File: src/rtl/rr_arbiter4_nbit.sv
// Round-robin arbiter and sequencer for four n-bit requesters sharing one
// datapath. A single requester is granted per burst. Its beats are moved
// into a registered output stage that uses a valid/ready handshake.
module rr_arbiter4_nbit #(
    parameter int n         = 4,
    parameter int MAX_BURST = 4
) (
    input  logic         clk,
    input  logic         rst,
    input  logic [3:0]   req,
    input  logic [3:0]   last,
    input  logic [n-1:0] i0,
    input  logic [n-1:0] i1,
    input  logic [n-1:0] i2,
    input  logic [n-1:0] i3,
    output logic [3:0]   gnt,
    output logic [1:0]   s,
    output logic [n-1:0] f,
    output logic         f_valid,
    input  logic         f_ready,
    output logic         busy
);

    localparam int CW = $clog2(MAX_BURST + 1);

    localparam logic [0:0] IDLE  = 1'b0;
    localparam logic [0:0] GRANT = 1'b1;

    logic [0:0]    state;
    logic [1:0]    ptr;
    logic [CW-1:0] beat_cnt;
    logic [CW-1:0] cnt_inc;
    logic [n-1:0]  mux_data;
    logic          load_en;
    logic          accept;
    logic          withdraw;
    logic          rel;
    logic          found;
    logic [1:0]    pick;
    logic [1:0]    idx;

    // Downstream 4:1 data mux driven by the current select
    always_comb begin
        case (s)
            2'd0:    mux_data = i0;
            2'd1:    mux_data = i1;
            2'd2:    mux_data = i2;
            default: mux_data = i3;
        endcase
    end

    // Priority scan starting at ptr; first active request wins
    always_comb begin
        found = 1'b0;
        pick  = ptr;
        idx   = ptr;
        for (int unsigned i = 0; i < 4; i++) begin
            idx = ptr + 2'(i);
            if (!found && req[idx]) begin
                found = 1'b1;
                pick  = idx;
            end
        end
    end

    // Handshake and release conditions for the granted requester
    always_comb begin
        load_en  = !f_valid | f_ready;
        accept   = |(gnt & req) & load_en;
        cnt_inc  = beat_cnt + 1'b1;
        withdraw = (state == GRANT) && !req[s];
        rel      = (state == GRANT) &&
                   (withdraw || (accept && (last[s] || (cnt_inc == CW'(MAX_BURST)))));
    end

    // Grant FSM, beat counter and registered output stage
    always_ff @(posedge clk) begin
        if (rst) begin
            state    <= IDLE;
            ptr      <= '0;
            beat_cnt <= '0;
            gnt      <= '0;
            s        <= '0;
            f        <= '0;
            f_valid  <= 1'b0;
            busy     <= 1'b0;
        end else begin
            if (accept) begin
                f       <= mux_data;
                f_valid <= 1'b1;
            end else if (f_ready) begin
                f_valid <= 1'b0;
            end

            case (state)
                IDLE: begin
                    if (found) begin
                        s        <= pick;
                        gnt      <= 4'b0001 << pick;
                        beat_cnt <= '0;
                        busy     <= 1'b1;
                        state    <= GRANT;
                    end
                end
                default: begin
                    if (accept) begin
                        beat_cnt <= cnt_inc;
                    end
                    if (rel) begin
                        gnt   <= '0;
                        busy  <= 1'b0;
                        ptr   <= s + 2'd1;
                        state <= IDLE;
                    end
                end
            endcase
        end
    end

endmodule
File: config.mk
export PLATFORM = ihp-sg13g2
export DESIGN_NAME = rr_arbiter4_nbit
export DESIGN_NICKNAME = d
export VERILOG_FILES = /design/src/rtl/rr_arbiter4_nbit.sv
export SDC_FILE = /design/constraint.sdc
export NUM_CORES = 1
export LEC_CHECK = 0
export ABC_AREA = 1
export CAP_MARGIN = 20
export CELL_PAD_IN_SITES_DETAIL_PLACEMENT = 2
export CELL_PAD_IN_SITES_GLOBAL_PLACEMENT = 2
export CORE_MARGIN = 20
export CORE_UTILIZATION = 39
export DETAILED_ROUTE_END_ITERATION = 6
export DONT_BUFFER_PORTS = 1
export GPL_ROUTABILITY_DRIVEN = 0
export PLACE_DENSITY_LB_ADDON = 0.1
export SLEW_MARGIN = 20
export SYNTH_ARGS = -nofsm -noshare
export SYNTH_HDL_FRONTEND = slang
export SYNTH_SLANG_ARGS = --single-unit
File: constraint.sdc
create_clock -name clk -period 2.53 [get_ports clk]
set_input_delay 0.253 -clock clk [delete_from_list [all_inputs] [get_ports clk]]
set_output_delay 0.253 -clock clk [all_outputs]
set_load 0.005 [all_outputs]
=== Yosys cells after proc, flatten, opt, wreduce, memory -nomap -nowiden ===
Cells that the tools add are included.

* Add/sub/neg operators: 5
* Order comparisons: 5
* Equal/unequal tests: 5
* Shift-type cells: 1
* Mux-type cells: 34
* Bitwise gates (word level): 4
* Reductions and logical operators: 21

{| class="wikitable"
|+ Operators by type and width
! cell !! count
|-
| 1-bit two-way mux || 18
|-
| 2-bit by 3-bit < comparator with 1-bit output, second input constant || 5
|-
| 1-bit binary-select mux with 2-bit select || 6
|-
| 4-bit two-way mux || 3
|-
| 4-bit case mux with 3 select lines || 1
|-
| 3-bit two-way mux || 3
|-
| 2-bit AND reduction || 4
|-
| 1-bit logical AND || 6
|-
| 2-bit two-way mux || 3
|-
| 1-bit zero test || 5
|-
| 2-bit by 1-bit adder with 2-bit output, second input constant || 2
|-
| 2-bit adder, second input constant || 2
|-
| 4-bit bitwise AND || 1
|-
| 2-bit by 1-bit != test with 1-bit output, second input constant || 2
|-
| 2-bit nonzero test || 2
|-
| 4-bit OR reduction || 1
|-
| 1-bit by 2-bit left shift with 4-bit output, first input constant || 1
|-
| 3-bit by 1-bit adder with 3-bit output, second input constant || 1
|-
| 3-bit equality test, second input constant || 1
|-
| 2-bit by 1-bit equality test with 1-bit output, second input constant || 1
|-
| 2-bit equality test, second input constant || 1
|-
| 2-bit zero test || 1
|-
| 1-bit logical OR || 2
|-
| 1-bit bitwise AND || 1
|-
| 2 further kinds || 2
|}

* Flip-flop bits (word level): 18
* Input port bits: 27
* Output and inout port bits: 12
* Word-level logic and storage cells: 83

=== Logic depth before layout (Yosys ltp) ===
* Depth after elaboration: 15
* Gate-level depth with buffers: 14
* Depth with buffers taken out: 14

=== Least setup slack after synthesis ===
Ideal clock, no wire load.

* Path type: reg-to-reg
* From: reg ptr[0]
* To: reg gnt[2]
* Library setup time: 0.126 ns
* Arrival time: 1.136 ns
* Required time: 2.404 ns
* Slack: 1.268 ns
* Cell stages (with the launch flop): 8
* Path buffers: 1
* Period minus slack after synthesis: 1.262 ns
* Cells stage by stage: dfrbpq_1 > buf_16 > xnor2_1 > o21ai_1 > nand4_1 > nand3_1 > nand3_1 > a21oi_1

* Word-level cells in the longest chain between the ends: 15
* Elaborated cells on any way between the ends: 29
* Classes of those cells: 3 x add/sub; 1 x shift; 17 x mux; 8 x reduce/logical

{| class="wikitable"
|+ Ends and longest elaborated chain
! element !! RTL line !! text
|-
| start, declared || 30 || <nowiki>logic [1:0] ptr;</nowiki>
|-
| start signal, assigned || 112 || <nowiki>ptr <= s + 2'd1;</nowiki>
|-
| branches (longest 15 deep; another with 2-bit by 1-bit adder with 2-bit output) || - ||
|-
| end signal, assigned || 99 || <nowiki>gnt <= 4'b0001 << pick;</nowiki>
|-
| end, declared || 16 || <nowiki>output logic [3:0] gnt,</nowiki>
|}

Parallel ways; which one is timed is not known. The select of a mux whose other input is x is not followed.
A chain may end at the register's enable or synchronous reset.

=== Worst setup path in the final report ===
* From: reg ptr[0]
* To: reg gnt[0]

The elaborated chain is that of the path after synthesis.

==> impl_metrics.yaml <==
job:
  max-cap-violations: 0
global_route:
  track_usage_pct: 5.91
  grt_pass1_vias: 1297
  grt_pass1_wl_um: 8730
  grt_max_degree: 13
  antenna_found_initial: 0
  gr-total-overflow: 0
clocking:
  cts_resized: 0
  cts_tree: "done"
  cts_buffer_depth: 2
  clk_pin_slew_ns: 0.05
  numCtsBuffers: 5
  cts.sinks: 18
  postCtsSetupBuffers: 0
  insertion_delay_ns: 0.19
  cts_root_buf: "buf_4"
  ctsHoldBuffers: 0
  h-tree-depth: 2
die:
  dieWidth_um: 116
  pin_count: 39
  rows: 19
  die_area_um2: 13400
  core_um2: 5410
  die_h_um: 116
  start_util_pct: 41.3
  taps: 0
finish:
  final_area_um2: 2370
  multiInputGateArea_um2: 1170
  instances_no_fill: 198
  fin_nets: 225
  layout_common_cells: "nand2_1 (51), a21oi_1 (20), inv_1 (19), dfrbpq_1 (18), tiehi (18)"
  regArea_um2: 882
  num_antenna_cells: 0
  area_growth_syn_to_layout_pct: 6.08
  drive_gt1_share_pct: 4.55
  nFillCells: 400
  final_common_cell: "nand2_1"
worst_setup_path:
  cp.required_ns: 2.59
  critical_path_class: "reg2reg"
  worstRegToRegCells: 13
  cp.arrival_ns: 1.86
  crit_fanout: 7
  worstSetupStartpointType: "register"
  end_kind: "register"
placed_design:
  dpl.cell_count: 191
  post_dp_cell_area_um2: 2290
  hpwl_um: 4640
  io_buffer_count: 0
  pre_cts_slack_ns: 0.771
power_and_ir_drop:
  finalPower_mw: 1.24
  powerDensity_nw_per_um2: 521
  irDropWorstVdd_uv: 4380
  leakage_nw: 188
detailed_routing:
  wl_um: 5530
  drt_iter0_drc: 72
  drc_errors: 0
  viasPerCell: 6.27
  first_pass_iters: 4
  ant_nets: 0
  via_count: 1242
  wl_per_cell_um: 27.9
timing:
  postLayoutSetupSlackWorst_ns: 0.727
  period_needed_ns: 1.80
  slew_headroom_pct: 88.7
  rsz0062_at_grt: "no"
  drv_fanout: 0
  tightest_slew_ns: 0.283
  period_share_pct: 71.2
  hold_viol: 0
  max_freq_mhz: 555
  tns_ns: 0
  maxSlewViolCount: 0
  finalClockSkew_ns: 0.00746
  setup_viol: 0
synthesis:
  yosys_most_used_dff: "dfrbpq_1"
  synth_area_leaders: "dfrbpq_1 (39%), nand2_1 (17%), a21oi_1 (8.1%), o21ai_1 (5.7%), nand3_1 (4.9%)"
  synth_cell_types: 24
  postSynthAreaPerCell_um2: 12.7
  yosys_warnings: 1
  synthCells: 176
  synth_top_area_share_pct: 39.4
  yosysSeqAreaShare_pct: 39.4
  ys_seq_elements: 18
  synth_top_cell_by_area: "dfrbpq_1"
  synth.cell_area_um2: 2240
run_status:
  status: "finished, final reports clean"
hold_path:
  min_path_type: "in2reg"
  hold_path_depth: 1
Yosys cell counts, types with 2 or more instances:
cell / instances
a21oi_1: 20
nor2b_1: 2
inv_1: 17
nand2b_1: 3
nor2_1: 14
nand2_1: 51
nor2_2: 2
dfrbpq_1: 18
nand3_1: 12
o21ai_1: 14
a22oi_1: 10
state kept, by name, indices dropped and copies added (netlist names):
name	flops
state	1
ptr	2
busy	1
gnt	4
beat_cnt	3
s	2
f	4
f_valid	1
layer usage:
metal	GRT usage, %	share of wire (%)	routed length (µm)
Metal5	0	0	0
Metal4	0	1.9	105
Metal3	9.12	43	2360
Metal2	15.3	55	3070
stage by stage:
step | hold WS [ns] | util, %
4_1_cts | 0.109 | 43.8
6_report | 0.110 | 43.8
3_3_place_gp | 0.284 | 42.3
3_5_place_dp | 0.290 | 42.3
2_1_floorplan | 0.276 | -
5_1_grt | 0.0993 | 43.8
final timing paths:
check                           start                       end  slack, ns
max               ptr[0]$_SDFFE_PP0P_       gnt[0]$_SDFFE_PP0P_       0.73
min                               rst       gnt[1]$_SDFFE_PP0P_       0.11
max reg2reg       ptr[0]$_SDFFE_PP0P_       gnt[0]$_SDFFE_PP0P_       0.73
min reg2reg  beat_cnt[2]$_SDFFE_PP0P_  beat_cnt[2]$_SDFFE_PP0P_       0.30
power by group:
part / switching (mW) / total (mW) / internal (mW)
sequential: 0.0623 / 0.570 / 0.508
clock: 0.0711 / 0.146 / 0.0750
combinational: 0.359 / 0.520 / 0.161
critical path, cell delays in order (launching register included):
cell and delay, ns:
dfrbpq_1 0.26, buf_1 0.18, inv_1 0.14, nand2_1 0.05
nand2_1 0.09, nand2_1 0.06, nand2_1 0.12, nor2_2 0.11
nand2_1 0.10, nor2_1 0.12, nor2_2 0.10, nor2_1 0.18
nand2_1 0.09, a21oi_1 0.09
cells by family after synthesis:
logic type | share of synthesized area [%]
and+or+nand+nor | 30.5
buffers and inverters | 7.95
DFF | 39.4
xor gates and xnor gates | 1.30
other | 0.324
AOI/OAI and AO/OA | 20.5
layout make-up:
| type | count | area share, % |
|---|---|---|
| multi-input combinational | 136 | 49.3 |
| sequential | 18 | 37.2 |
| tie | 18 | 5.50 |
| inverter | 17 | 3.90 |
| clock buffer | 5 | 3.06 |
| timing repair buffer | 2 | 0.612 |
| clock inverter | 2 | 0.459 |
No activity file was read; power rests on OpenSTA's default activity.
